### config.mk
export PLATFORM = ihp-sg13g2
export DESIGN_NAME = hazard_scoreboard
export DESIGN_NICKNAME = d
export VERILOG_FILES = /design/src/rtl/hazard_pkg.sv /design/src/rtl/fwd_select.sv /design/src/rtl/hazard_scoreboard.sv
export SDC_FILE = /design/constraint.sdc
export NUM_CORES = 1
export LEC_CHECK = 0
export ABC_AREA = 1
export BUFFER_PORTS_ARGS = -buffer_cell sg13g2_buf_4
export CAP_MARGIN = 20
export CORE_MARGIN = 22
export CORE_UTILIZATION = 57
export DETAILED_ROUTE_END_ITERATION = 6
export GPL_ROUTABILITY_DRIVEN = 0
export PLACE_DENSITY = 0.89
export RECOVER_POWER = 25
export SETUP_SLACK_MARGIN = 0.05
export SYNTH_ARGS = -nofsm -noshare
export SYNTH_HDL_FRONTEND = slang
export SYNTH_SLANG_ARGS = --single-unit
### constraint.sdc
create_clock -name clk -period 1.7 [get_ports clk]
set_input_delay 0.34 -clock clk [delete_from_list [all_inputs] [get_ports clk]]
set_output_delay 0.34 -clock clk [all_outputs]
set_load 0.01 [all_outputs]
### src/rtl/hazard_pkg.sv
// hazard_pkg: forwarding-select encodings, default sizes and the pipeline tag type
package hazard_pkg;
  localparam int AW_DEF = 3;
  localparam int NREG_DEF = 8;
  localparam logic [1:0] FWD_RF = 2'b00;
  localparam logic [1:0] FWD_EXMEM = 2'b01;
  localparam logic [1:0] FWD_MEMWB = 2'b10;
  typedef struct packed {
    logic v;
    logic [AW_DEF-1:0] rd;
  } tag_t;
endpackage

### src/rtl/fwd_select.sv
// fwd_select: picks the youngest in-flight producer of rs, regfile for r0
module fwd_select
  import hazard_pkg::*;
(
  input  tag_t              ex_tag,
  input  tag_t              mem_tag,
  input  logic [AW_DEF-1:0] rs,
  output logic [1:0]        sel
);
  always_comb
    sel = (rs == '0) ? FWD_RF :
          (ex_tag.v && ex_tag.rd == rs) ? FWD_EXMEM :
          (mem_tag.v && mem_tag.rd == rs) ? FWD_MEMWB : FWD_RF;
endmodule

### src/rtl/hazard_scoreboard.sv
// hazard_scoreboard: ID/EX issue control with countdown scoreboard; HAZ_PERF_EN adds stall_cnt
module hazard_scoreboard
  import hazard_pkg::*;
#(
  parameter int NREG = NREG_DEF,
  parameter int AW = AW_DEF,
  parameter int LOAD_LAT = 1,
  parameter int ALU_LAT = 0
) (
  input  logic          clk,
  input  logic          rst,
  input  logic          id_valid,
  input  logic [AW-1:0] id_rs1,
  input  logic [AW-1:0] id_rs2,
  input  logic [AW-1:0] id_rd,
  input  logic          id_regwrite,
  input  logic          id_is_load,
  input  logic          br_flush,
  input  logic          mem_busy,
  output logic          stall,
  output logic          issue,
  output logic [1:0]    ex_fwd_sel1,
  output logic [1:0]    ex_fwd_sel2
`ifdef HAZ_PERF_EN
  , output logic [15:0] stall_cnt
`endif
);
  logic [1:0] cnt [NREG];
  tag_t ex_tag, mem_tag;
  logic hit1, hit2, wen;
  logic [1:0] sel1, sel2, lat;
  always_comb begin
    hit1 = (id_rs1 != '0) && (cnt[id_rs1] != 2'd0);
    hit2 = (id_rs2 != '0) && (cnt[id_rs2] != 2'd0);
    stall = mem_busy | (id_valid & ~br_flush & (hit1 | hit2));
    issue = id_valid & ~br_flush & ~stall;
    wen = issue & id_regwrite & (id_rd != '0);
    lat = id_is_load ? 2'(LOAD_LAT) : 2'(ALU_LAT);
  end
  fwd_select u_sel1 (.ex_tag(ex_tag), .mem_tag(mem_tag), .rs(id_rs1), .sel(sel1));
  fwd_select u_sel2 (.ex_tag(ex_tag), .mem_tag(mem_tag), .rs(id_rs2), .sel(sel2));
  always_ff @(posedge clk) begin
    if (rst) begin
      for (int r = 0; r < NREG; r++) cnt[r] <= 2'd0;
      ex_tag <= '0;
      mem_tag <= '0;
      ex_fwd_sel1 <= FWD_RF;
      ex_fwd_sel2 <= FWD_RF;
    end else if (!mem_busy) begin
      for (int r = 0; r < NREG; r++)
        cnt[r] <= (wen && id_rd == AW'(r)) ? lat : (cnt[r] != 2'd0) ? cnt[r] - 2'd1 : cnt[r];
      mem_tag <= ex_tag;
      ex_tag <= '{v: wen, rd: id_rd};
      ex_fwd_sel1 <= issue ? sel1 : FWD_RF;
      ex_fwd_sel2 <= issue ? sel2 : FWD_RF;
    end
  end
`ifdef HAZ_PERF_EN
  always_ff @(posedge clk) begin
    if (rst) stall_cnt <= '0;
    else if (id_valid && stall && !mem_busy && stall_cnt != 16'hFFFF) stall_cnt <= stall_cnt + 16'd1;
  end
`endif
endmodule
==> Yosys cells after proc, flatten, opt, wreduce, memory -nomap -nowiden <==
Memory sizes are Yosys's and may differ from the RTL's.
Index checks and enable logic that the tools add are counted.
{ "op_classes": {"addsub": 8, "mul": 0, "div_mod_pow": 0, "order_cmp": 0, "eq_ne": 11, "n_shift": 0, "mux": 38, "bitwise_logic": 17, "reduce_logical": 30} }
{ "op_table": {"columns": ["op", "count"], "rows": [
  ["2-bit two-way mux", 32],
  ["2-bit nonzero test", 10],
  ["2-bit by 1-bit subtractor with 2-bit output (second input constant)", 8],
  ["1-bit logical AND", 14],
  ["3-bit equality test", 4],
  ["3-bit equality test (second input constant)", 4],
  ["1-bit OR", 10],
  ["3-bit zero test", 3],
  ["3-bit nonzero test", 3],
  ["3-bit by 2-bit equality test with 1-bit output (second input constant)", 2],
  ["1-bit two-way mux", 6],
  ["1-bit AND", 5],
  ["3-bit by 1-bit equality test with 1-bit output (second input constant)", 1],
  ["1-bit inverter", 2]
]} }
{ "word_totals": {"ff_bits": 12, "latch_bits": 0, "ram_bits": 16, "romBits": 0, "output_inout_bits": 6, "wordCells": 111, "memories": 1} }
{ "mem_list": {"columns": ["name", "words", "word_bits", "read_ports", "rd_clocked_by_memory_dff", "write_ports", "line_no", "text"], "rows": [
  ["cnt", 8, 2, 10, 0, 8, "hazard_scoreboard.sv:28", "logic [1:0] cnt [NREG];"]
]} }

==> Logic depth before layout (Yosys ltp) <==
Gate-level depths: netlist of run 1.
An unclocked memory read counts as a cell.
{ "depth": {"ltp_word": 13, "depth_mapped": 14} }

==> By module <==
A second synthesis of run 1 with hierarchy kept.
{ "hier_totals": {"cells_unflattened": 259, "hier_area_um2": 3204.0} }
{ "by_module_without_submodules": {"columns": ["mod", "instances", "cells_per_inst", "area_per_inst_um2"], "rows": [
  ["hazard_scoreboard", 1, 215, 2750.4],
  ["fwd_select", 2, 22, 226.8]
]} }

==> Worst setup path before layout of run 1 <==
OpenSTA, ideal clock, no wires.
{ "synth_path": {"kind": "input -> register", "from": "input port id_rs1[2]", "to": "memory cnt[3][0]", "setup_time_ns": 0.119, "arrival_time_ns": 1.346, "t_required_ns": 1.581, "slack_ns": 0.235, "cell_stages": 14, "n_path_buf": 1, "cell_sequence": "buf_8 > nor2_2 > nand2_2 > nand2_2 > nor2_2 > nand2_2 > nand2_2 > nand4_1 > nor2b_2 > nand3_1 > nor2_1 > a21oi_1 > nand2_1 > nand2_1"} }
{ "synth_lines": {"columns": ["element", "line_no", "text"], "rows": [
  ["start: declaration", "hazard_scoreboard.sv:13", "input logic [AW-1:0] id_rs1,"],
  ["end: declaration", "hazard_scoreboard.sv:28", null]
]} }

==> impl_metrics.csv, run 1 <==
group,metric,value,unit
status,status,"finished, final reports clean",
timing,finalMaxSlewViolations,0,
global_route,antenna_found_initial,0,
timing,tightest_slew,0.169,ns
timing,setup_tns,0,ns
job,drv_cap,0,
setup_path,rr_worst_depth,12,
logic_synthesis,yosysSeqAreaShare,43.5,%
timing,period_share,88.4,%
clock_network,ctsHoldBuffers,0,
global_route,grt_pass1_wl,8.91,mm
setup_path,cp_top_family,"simple AND/OR/NAND/NOR gates",
timing,whs,0.285,ns
clock_network,cts-buffers-inserted,5,
setup_path,path_class,"flip-flop to primary output",
timing,grt_setup_unrepaired,"false",
routing,antenna_left,0,
clock_network,cts-root-buf,"buf_4",
routing,drc_errors,0,
setup_path,reg2reg_slack,0.24,ns
routing,vias_per_cell,5.55,
layout,nNetsFinal,292,
power_and_ir_drop,p_leak,99.9,nW
setup_path,endpoint_kind,"primary output",
clock_network,cts_num_sinks,26,
timing,drv_fanout,0,
timing,setup_viol,0,
layout,area_growth,19.1,%
worst_hold_path,holdPathEnd,"cnt[3][1]$_SDFFCE_PP0P_",
timing,fmax,665,MHz
layout,layout_common_cells,"nand2_1, nand3_1, inv_1, dfrbpq_1, tiehi",
floorplanning,dieArea,13400,µm²
floorplanning,start_util,60.1,%
logic_synthesis,syn-mean-instance-area,13.4,µm²
setup_path,reg2reg_from,"cnt[6][0]$_SDFFCE_PP0P_",
floorplanning,io_pins,22,
worst_hold_path,min_path_cells,2,
setup_path,regToRegEndpoint,"cnt[7][0]$_SDFFCE_PP0P_",
layout,drive_gt1_share,13.8,%
timing,hold_violations,0,
power_and_ir_drop,power,0.00120,W
worst_hold_path,min_path_type,"flip-flop to flip-flop",
floorplanning,taps,0,
logic_synthesis,synthCells,219,
routing,wire_per_inst,20.1,µm
power_and_ir_drop,powerDensity,345,nW/µm²
setup_path,slowest_stage,"dfrbpq_1",
layout,nFillCells,253,
global_route,grt_pass1_vias,1504,
routing,vias,1533,
clock_network,htreeDepth,2,
routing,drt_iter0_drc,105,
timing,slew_headroom,93.3,%
clock_network,clockBufferDepth,2,
setup_path,cpPeakStageDelay,0.21,ns
setup_path,startpoint_type,"flip-flop",
floorplanning,coreArea,4870,µm²
setup_path,crit_chain,"nor2_2, nand2_1, nand3_1, nand3_1, nand2_1, nand4_1, buf_1, inv_1, buf_4",
clock_network,tritoncts,"built",
floorplanning,die_w,116,µm
logic_synthesis,synth_area,2920,µm²
logic_synthesis,ys_ff_latch,26,
setup_path,cp_max_fo,4,
routing,drt-pass1-iter-count,4,
global_route,grt_start_max_net_pins,9,
clock_network,clock_latency,0.19,ns
timing,post-route-min-period,1.50,ns
placed_design,hpwl,4.48,mm
setup_path,arrival,1.16,ns
layout,n_antenna_cell,0,
routing,drt_wl_total,5.56,mm
setup_path,worstPathBufferInverterCount,3,
power_and_ir_drop,max-vdd-ir-drop,4920,µV
worst_hold_path,min_from,"cnt[3][1]$_SDFFCE_PP0P_",
timing,finClkSkew,0.00422,ns
clock_network,clk_transition_reported_paths,0.05,ns
floorplanning,dieHeight,116,µm
logic_synthesis,synth_cell_types,23,
clock_network,cts_resized,0,
placed_design,io_buffer_count,21,
clock_network,postCtsSetupRepairBufs,0,
global_route,grt_usage,5.84,%
logic_synthesis,yosysWarningCount,1,
floorplanning,fp-row-count,18,
layout,mostFrequentLayoutCell,"nand2_1",
setup_path,required,1.36,ns
global_route,grt_remaining_overflow,0,
-- Yosys cell counts --
cell type | number | share of area (%)
nand3_1 | 30 | 9.3
nor2_1 | 7 | 1.7
inv_2 | 3 | 0.74
inv_1 | 23 | 4.3
nand4_1 | 2 | 0.74
nand2_2 | 6 | 2.2
buf_1 | 2 | 0.50
tiehi | 1 | 0.25
a22oi_1 | 2 | 0.74
nand2b_1 | 7 | 2.2
dfrbpq_1 | 26 | 44
nor2_2 | 8 | 3.0
o21ai_1 | 11 | 3.4
a21oi_1 | 19 | 5.9
xnor2_1 | 1 | 0.50
nor4_1 | 2 | 0.74
a21o_1 | 2 | 0.87
nand2_1 | 51 | 13
buf_8 | 1 | 0.81
nor3_1 | 4 | 1.2
xor2_1 | 6 | 3.0
nor2b_2 | 1 | 0.43
nor2b_1 | 4 | 1.2
-- cells by family (layout without fill, tap and decap cells) --
logic type	after synthesis	in the layout	share of synthesized area, %
DFF	26	26	43.5
and+or+nand+nor	122	122	35.5
AOI/OAI and AO/OA	34	34	10.9
buffers and inverters	29	61	6.33
xor gates and xnor gates	7	7	3.47
other	1	26	0.248
-- stage by stage --
stage               util (%)  cells  instance area, µm²  setup WS, ns
floorplan                  -    244                3110         0.235
CTS                     71.9    275                3500         0.150
detailed placement      70.2    268                3420         0.101
global placement        70.2    268                3420         0.162
global route            71.6    276                3480        0.0449
finish                  71.6    276                3480         0.197
-- flip-flops by register name, indices dropped and copies added (netlist names) --
name / count
mem_tag: 4
ex_fwd_sel2: 2
cnt: 14
ex_fwd_sel1: 2
ex_tag: 4
-- worst reg2reg max path: cells and delay by family, from the launching register on --
family,cells,stage delay (ns)
flip-flops,1,0.21
AO/OA/AOI/OAI,1,0.10
buffers and inverters,1,0.11
AND/OR/NAND/NOR,10,0.92
-- routing by layer --
| layer | GRT usage [%] | routed length, µm |
|---|---|---|
| Metal5 | 0 | 0 |
| Metal4 | 0.175 | 247 |
| Metal3 | 9.09 | 2540 |
| Metal2 | 14.8 | 2770 |
-- where the power goes --
part	total [W]	internal (W)	switching [W]
registers	0.000844	0.000837	0.00000713
logic	0.000112	0.0000456	0.0000667
clock network	0.000244	0.000112	0.000132
-- cell type report --
cell class	count	area, µm²	share of cell area, %
multi-input cells	163	1460	41.9
clock buffers	5	72.6	2.08
repair buffers	28	334	9.58
clock inverters	2	10.9	0.312
flip-flops and latches	26	1270	36.6
tie cells	26	189	5.42
inverters	26	145	4.17
-- worst max-delay path by stage --
stage | end | start | slack (ns) | cells past startpoint
final | issue | cnt[6][0]$_SDFFCE_PP0P_ | 0.20 | 9
after global routing | issue | cnt[7][0]$_SDFFCE_PP0P_ | 0.04 | 9
after CTS | issue | cnt[6][0]$_SDFFCE_PP0P_ | 0.15 | 9
after detailed placement | cnt[7][0]$_SDFFCE_PP0P_ | id_rs2[0] | 0.10 | 12
after global placement | cnt[6][0]$_SDFFCE_PP0P_ | id_rs2[0] | 0.16 | 12
after floorplan | cnt[3][0]$_SDFFCE_PN0P_ | id_rs1[2] | 0.23 | 14
Note: power is estimated with default switching activity, not from simulation.
==> inputs of run 2 (changes only) <==
==> constraint.sdc (replaced) <==
create_clock -name clk -period 1.6 [get_ports clk]
set_input_delay 0.32 -clock clk [delete_from_list [all_inputs] [get_ports clk]]
set_output_delay 0.32 -clock clk [all_outputs]
set_load 0.01 [all_outputs]
==> run 2 against run 1 <==
The flow now finishes with violations (negative setup slack). Sequential share of layout area is 1.3 points lower. Worst setup slack worse by 0.21 ns. Global-route usage is 0.38 points higher. Clock-buffer cell count stayed put. Hold slack worse by 0.0082 ns. Clock power is 8% higher. Sequential power is 6.5% higher. Combinational power is 13% higher. Largest power group unchanged.
==> impl_metrics.csv, run 2 (synthesis gave the netlist of run 1 again) <==
group,metric,value,unit
floorplanning,fp-row-count,18,
global_route,grt_pass1_wl,9.65,mm
timing,finalMaxSlewViolations,0,
routing,drt-pass1-iter-count,4,
routing,wire_per_inst,21.1,µm
layout,n_antenna_cell,0,
floorplanning,io_pins,22,
routing,vias,1703,
global_route,grt_remaining_overflow,0,
worst_hold_path,min_path_type,"primary input to flip-flop",
global_route,grt_usage,6.22,%
setup_path,reg2reg_slack,-0.009,ns
setup_path,startpoint_type,"flip-flop",
timing,period_share,101,%
clock_network,clockBufferDepth,2,
clock_network,clk_transition_reported_paths,0.05,ns
global_route,grt_pass1_vias,1564,
routing,vias_per_cell,5.85,
floorplanning,dieHeight,116,µm
timing,setup_viol,3,
clock_network,ctsHoldBuffers,0,
timing,drv_fanout,0,
routing,antenna_left,0,
timing,fmax,621,MHz
routing,drt_wl_total,6.15,mm
layout,area_growth,24.6,%
timing,setup_slack,-0.00910,ns
timing,post-route-min-period,1.61,ns
status,violations,"negative setup slack",
setup_path,cp_max_fo,8,
timing,tightest_slew,0.343,ns
layout,layout_common_cells,"nand2_1, nand3_1, tiehi",
floorplanning,die_w,116,µm
clock_network,tritoncts,"built",
routing,drt_iter0_drc,116,
power_and_ir_drop,p_leak,96.5,nW
layout,drive_gt1_share,18.9,%
routing,drc_errors,0,
floorplanning,taps,0,
setup_path,endpoint_kind,"flip-flop",
timing,grt_setup_unrepaired,"true",
floorplanning,dieArea,13400,µm²
global_route,grt_start_max_net_pins,9,
floorplanning,start_util,60.1,%
layout,mostFrequentLayoutCell,"nand2_1",
layout,final_area,3640,µm²
job,drv_cap,0,
power_and_ir_drop,max-vdd-ir-drop,7190,µV
clock_network,htreeDepth,2,
layout,largest_reg_flops,14,
placed_design,hpwl,4.59,mm
clock_network,cts-root-buf,"buf_4",
clock_network,clock_latency,0.20,ns
setup_path,path_class,"flip-flop to flip-flop",
global_route,antenna_found_initial,0,
layout,nNetsFinal,307,
clock_network,cts-buffers-inserted,5,
setup_path,required,1.68,ns
placed_design,dp_slack,0.0101,ns
timing,finClkSkew,0.00575,ns
power_and_ir_drop,powerDensity,354,nW/µm²
status,status,"complete, but fails checks",
floorplanning,coreArea,4870,µm²
placed_design,placedInstanceArea,3400,µm²
placed_design,io_buffer_count,21,
timing,setup_tns,-0.0176,ns
setup_path,arrival,1.69,ns
timing,hold_violations,0,
layout,largest_register,"cnt",
layout,top_regs,"cnt (14), ex_tag (4), mem_tag (4)",
timing,slew_headroom,86.3,%
clock_network,cts_num_sinks,26,
## run 2: area by class of cell
type	instances	area (µm²)
clock buffer	5	72.6
clock inverter	2	10.9
fill	226	1220
inverter	26	149
multi-input combinational	163	1480
sequential	26	1290
tie	26	189
timing repair buffer	43	459
## run 2: metrics by stage
stage	hold WS (ns)	cells	util (%)	power (W)
global placement	0.263	266	69.9	0.00102
CTS	0.271	274	71.8	0.00128
global route	0.271	291	74.9	0.00134
floorplan	0.254	244	-	0.000976
detailed placement	0.268	266	69.9	0.00103
finish	0.277	291	74.9	0.00129
## run 2: timing repair
| action | in CTS | in global routing |
|---|---|---|
| pin swaps | 0 | 16 |
| gates resized for setup | 0 | 16 |
| setup endpoints to repair | 1 | 12 |
| setup buffers | 1 | 17 |
## run 2: critical path, stage by stage, from the launching register on
cell and delay (ns):
dfrbpq_1 0.21, nor2_2 0.09, nand2_1 0.06, nand3_1 0.06
nand3_1 0.16, nand2_2 0.07, nand4_1 0.16, buf_2 0.12
nor2b_2 0.12, nand3_1 0.19, nand2b_1 0.14, nand3_1 0.06
nand2_1 0.05
## run 2: metal layers
metal | vias to the layer above | wire (µm) | part of all wire (%) | global-route usage (%)
Metal1 | 851 | - | - | -
Metal3 | 76 | 2770 | 45 | 9.74
Metal5 | - | 4 | 0.065 | 0
Metal4 | 2 | 377 | 6.1 | 0.490
Metal2 | 774 | 2990 | 49 | 15.4
## run 2: path summary, 6_finish.rpt
check / startpoint / end / depth (start not counted)
worst min register to register: cnt[6][1]$_SDFFCE_PP0P_ / cnt[6][1]$_SDFFCE_PP0P_ / 2
worst max-delay path: cnt[4][0]$_SDFFCE_PN0P_ / cnt[1][0]$_SDFFCE_PN0P_ / 12
worst min-delay path: rst / ex_tag[3]$_SDFFE_PP0N_ / 2
worst max register to register: cnt[4][0]$_SDFFCE_PN0P_ / cnt[1][0]$_SDFFCE_PN0P_ / 12
## run 2: where the power goes
part | internal, W | switching (W)
clock network | 0.000120 | 0.000143
registers | 0.000891 | 0.00000808
logic | 0.0000517 | 0.0000757
==> inputs of run 3 (changes only) <==
--- a/config.mk
+++ b/config.mk
@@ -9,10 +9,10 @@
 export BUFFER_PORTS_ARGS = -buffer_cell sg13g2_buf_4
 export CAP_MARGIN = 20
 export CORE_MARGIN = 22
-export CORE_UTILIZATION = 57
+export CORE_UTILIZATION = 50
 export DETAILED_ROUTE_END_ITERATION = 6
 export GPL_ROUTABILITY_DRIVEN = 0
-export PLACE_DENSITY = 0.89
+export PLACE_DENSITY = 0.81
 export RECOVER_POWER = 25
 export SETUP_SLACK_MARGIN = 0.05
 export SYNTH_ARGS = -nofsm -noshare
==> run 3 against run 2 <==
The flow now finishes without violations. Critical path type unchanged. Hold slack worse by 0.0049 ns. Largest power group unchanged. First-iteration DRC count is 6.9% higher. Register-to-register slack better by 0.06 ns. Sequential share of layout area is 0.39 points higher. Global-route usage is 0.36 points lower. Worst setup slack better by 0.065 ns. Critical path depth stayed put. Non-clock buffer count is 3 lower.
==> impl_metrics.csv, run 3 (synthesis gave the netlist of run 1 again) <==
group,metric,value,unit
global_route,grt_remaining_overflow,0,
setup_path,cp_top_family,"simple AND/OR/NAND/NOR gates",
layout,mostFrequentLayoutCell,"nand2_1",
timing,setup_viol,0,
layout,layout_common_cells,"nand2_1, nand3_1, tiehi",
power_and_ir_drop,powerDensity,356,nW/µm²
job,drv_cap,0,
worst_hold_path,min_path_type,"primary input to flip-flop",
status,status,"finished, final reports clean",
clock_network,cts-root-buf,"buf_4",
layout,largest_register,"cnt",
setup_path,rr_worst_depth,12,
power_and_ir_drop,power.switching,0.000223,W
floorplanning,dieHeight,120,µm
floorplanning,io_pins,22,
power_and_ir_drop,p_leak,145,nW
setup_path,reg2reg_slack,0.06,ns
timing,grt_setup_unrepaired,"true",
timing,period_share,96.5,%
global_route,grt_pass1_wl,9.22,mm
floorplanning,die_w,120,µm
setup_path,slowest_stage,"dfrbpq_2",
layout,drive_gt1_share,18.4,%
setup_path,startpoint_type,"flip-flop",
clock_network,cts_num_sinks,26,
clock_network,clockBufferDepth,2,
routing,antenna_left,0,
setup_path,reg2reg_from,"cnt[5][1]$_SDFFCE_PP0P_",
power_and_ir_drop,max-vdd-ir-drop,2160,µV
clock_network,htreeDepth,2,
floorplanning,start_util,50.7,%
setup_path,endpoint_kind,"flip-flop",
setup_path,arrival,1.63,ns
setup_path,worstPathBufferInverterCount,1,
setup_path,required,1.69,ns
layout,nNetsFinal,304,
placed_design,placedInstanceArea,3410,µm²
routing,drt-pass1-iter-count,4,
layout,n_antenna_cell,0,
floorplanning,coreArea,5770,µm²
floorplanning,fp-row-count,20,
timing,finalMaxSlewViolations,0,
power_and_ir_drop,seqPwrFrac,70.0,%
setup_path,regToRegEndpoint,"cnt[6][0]$_SDFFCE_PP0P_",
setup_path,crit_chain,"nor2_2, nand2_2, nand3_1, nand3_1, nand2_1, nand4_1, buf_1, nor2b_2, nand3_1, a21oi_1, nand3_1, nand2_1",
routing,drt_wl_total,5.96,mm
timing,slew_headroom,92.8,%
worst_hold_path,holdPathEnd,"ex_tag[3]$_SDFFE_PP0N_",
placed_design,io_buffer_count,21,
timing,fmax,648,MHz
power_and_ir_drop,netSwitchingFraction,17.3,%
placed_design,hpwl,4.56,mm
global_route,grt_pass1_vias,1464,
setup_path,cp_max_fo,8,
power_and_ir_drop,p_int,0.00106,W
global_route,antenna_found_initial,0,
timing,tightest_slew,0.181,ns
clock_network,clock_latency,0.20,ns
clock_network,clk_transition_reported_paths,0.05,ns
routing,drc_errors,0,
floorplanning,taps,0,
setup_path,cp_common_cell,"nand3_1",
global_route,grt_start_max_net_pins,9,
clock_network,cts-buffers-inserted,5,
routing,wire_per_inst,20.7,µm
layout,area_growth,23.4,%
layout,final_area,3610,µm²
timing,hold_violations,0,
clock_network,tritoncts,"built",
timing,drv_fanout,0,
timing,post-route-min-period,1.54,ns
setup_path,cpPeakStageDelay,0.20,ns
setup_path,path_class,"flip-flop to flip-flop",
global_route,grt_usage,5.86,%
power_and_ir_drop,clkPwrFrac,20.3,%
timing,finClkSkew,0.00772,ns
routing,vias,1592,
layout,largest_reg_flops,14,
routing,drt_iter0_drc,124,
power_and_ir_drop,power,0.00128,W
worst_hold_path,min_path_cells,2,
routing,vias_per_cell,5.53,
power_and_ir_drop,power_frac_comb,9.6,%
layout,top_regs,"cnt (14), ex_tag (4), mem_tag (4)",
floorplanning,dieArea,14500,µm²
worst_hold_path,min_from,"rst",
## run 3: area by class of cell
class                      count  area [µm²]
fill                         335        2160
multi-input combinational    163        1470
sequential                    26        1290
timing repair buffer          40         432
tie                           26         189
inverter                      26         147
clock buffer                   5        72.6
clock inverter                 2        10.9
## run 3: per-stage QoR
stage	utilization, %	TNS [ns]	worst slack (ns)	hold WS, ns	std cells
floorplan	-	0	0.155	0.254	244
global placement	59.2	0	0.110	0.263	267
detailed placement	59.2	0	0.0321	0.268	267
CTS	60.8	0	0.0745	0.262	275
global route	62.5	-0.338	-0.0768	0.259	288
finish	62.5	0	0.0559	0.272	288
## run 3: layer usage
metal | GRT usage (%) | routed length [µm] | up-vias
Metal1 | - | - | 849
Metal2 | 16.4 | 3200 | 678
Metal3 | 8.16 | 2340 | 65
Metal4 | 0 | 421 | 0
Metal5 | 0 | 0 | -
## run 3: worst max path at each step
stage,startpoint,endpoint,cells after the start
after floorplan,id_rs1[2],cnt[3][0]$_SDFFCE_PN0P_,14
after global placement,id_rs1[1],cnt[3][0]$_SDFFCE_PN0P_,13
after detailed placement,id_rs1[1],cnt[7][0]$_SDFFCE_PP0P_,12
after CTS,cnt[3][0]$_SDFFCE_PN0P_,issue,9
after global routing,cnt[5][1]$_SDFFCE_PP0P_,cnt[6][0]$_SDFFCE_PP0P_,12
final,cnt[5][1]$_SDFFCE_PP0P_,cnt[6][0]$_SDFFCE_PP0P_,12
## run 3: power by group through the flow
stage / clock, W / sequential [W] / combinational, W
global route: 0.000298 / 0.000898 / 0.000138
CTS: 0.000271 / 0.000897 / 0.000120
floorplan: 0 / 0.000907 / 0.0000694
finish: 0.000261 / 0.000899 / 0.000124
detailed placement: 0 / 0.000909 / 0.000118
global placement: 0 / 0.000909 / 0.000117
## run 3: what timing repair did
item | 4_1_cts | 5_1_grt
hold endpoints to repair | 0 | 0
hold buffers | 0 | 0
setup buffers | 1 | 13
gates resized for setup | 0 | 12
pin swaps | 1 | 14
setup endpoints to repair | 1 | 14
## run 3: worst register-to-register path, delay by kind of cell, from the launching register on
kind | cells | stage delay [ns]
compound gates | 1 | 0.10
simple gates | 10 | 1.02
flops | 1 | 0.20
buf+inv | 1 | 0.12
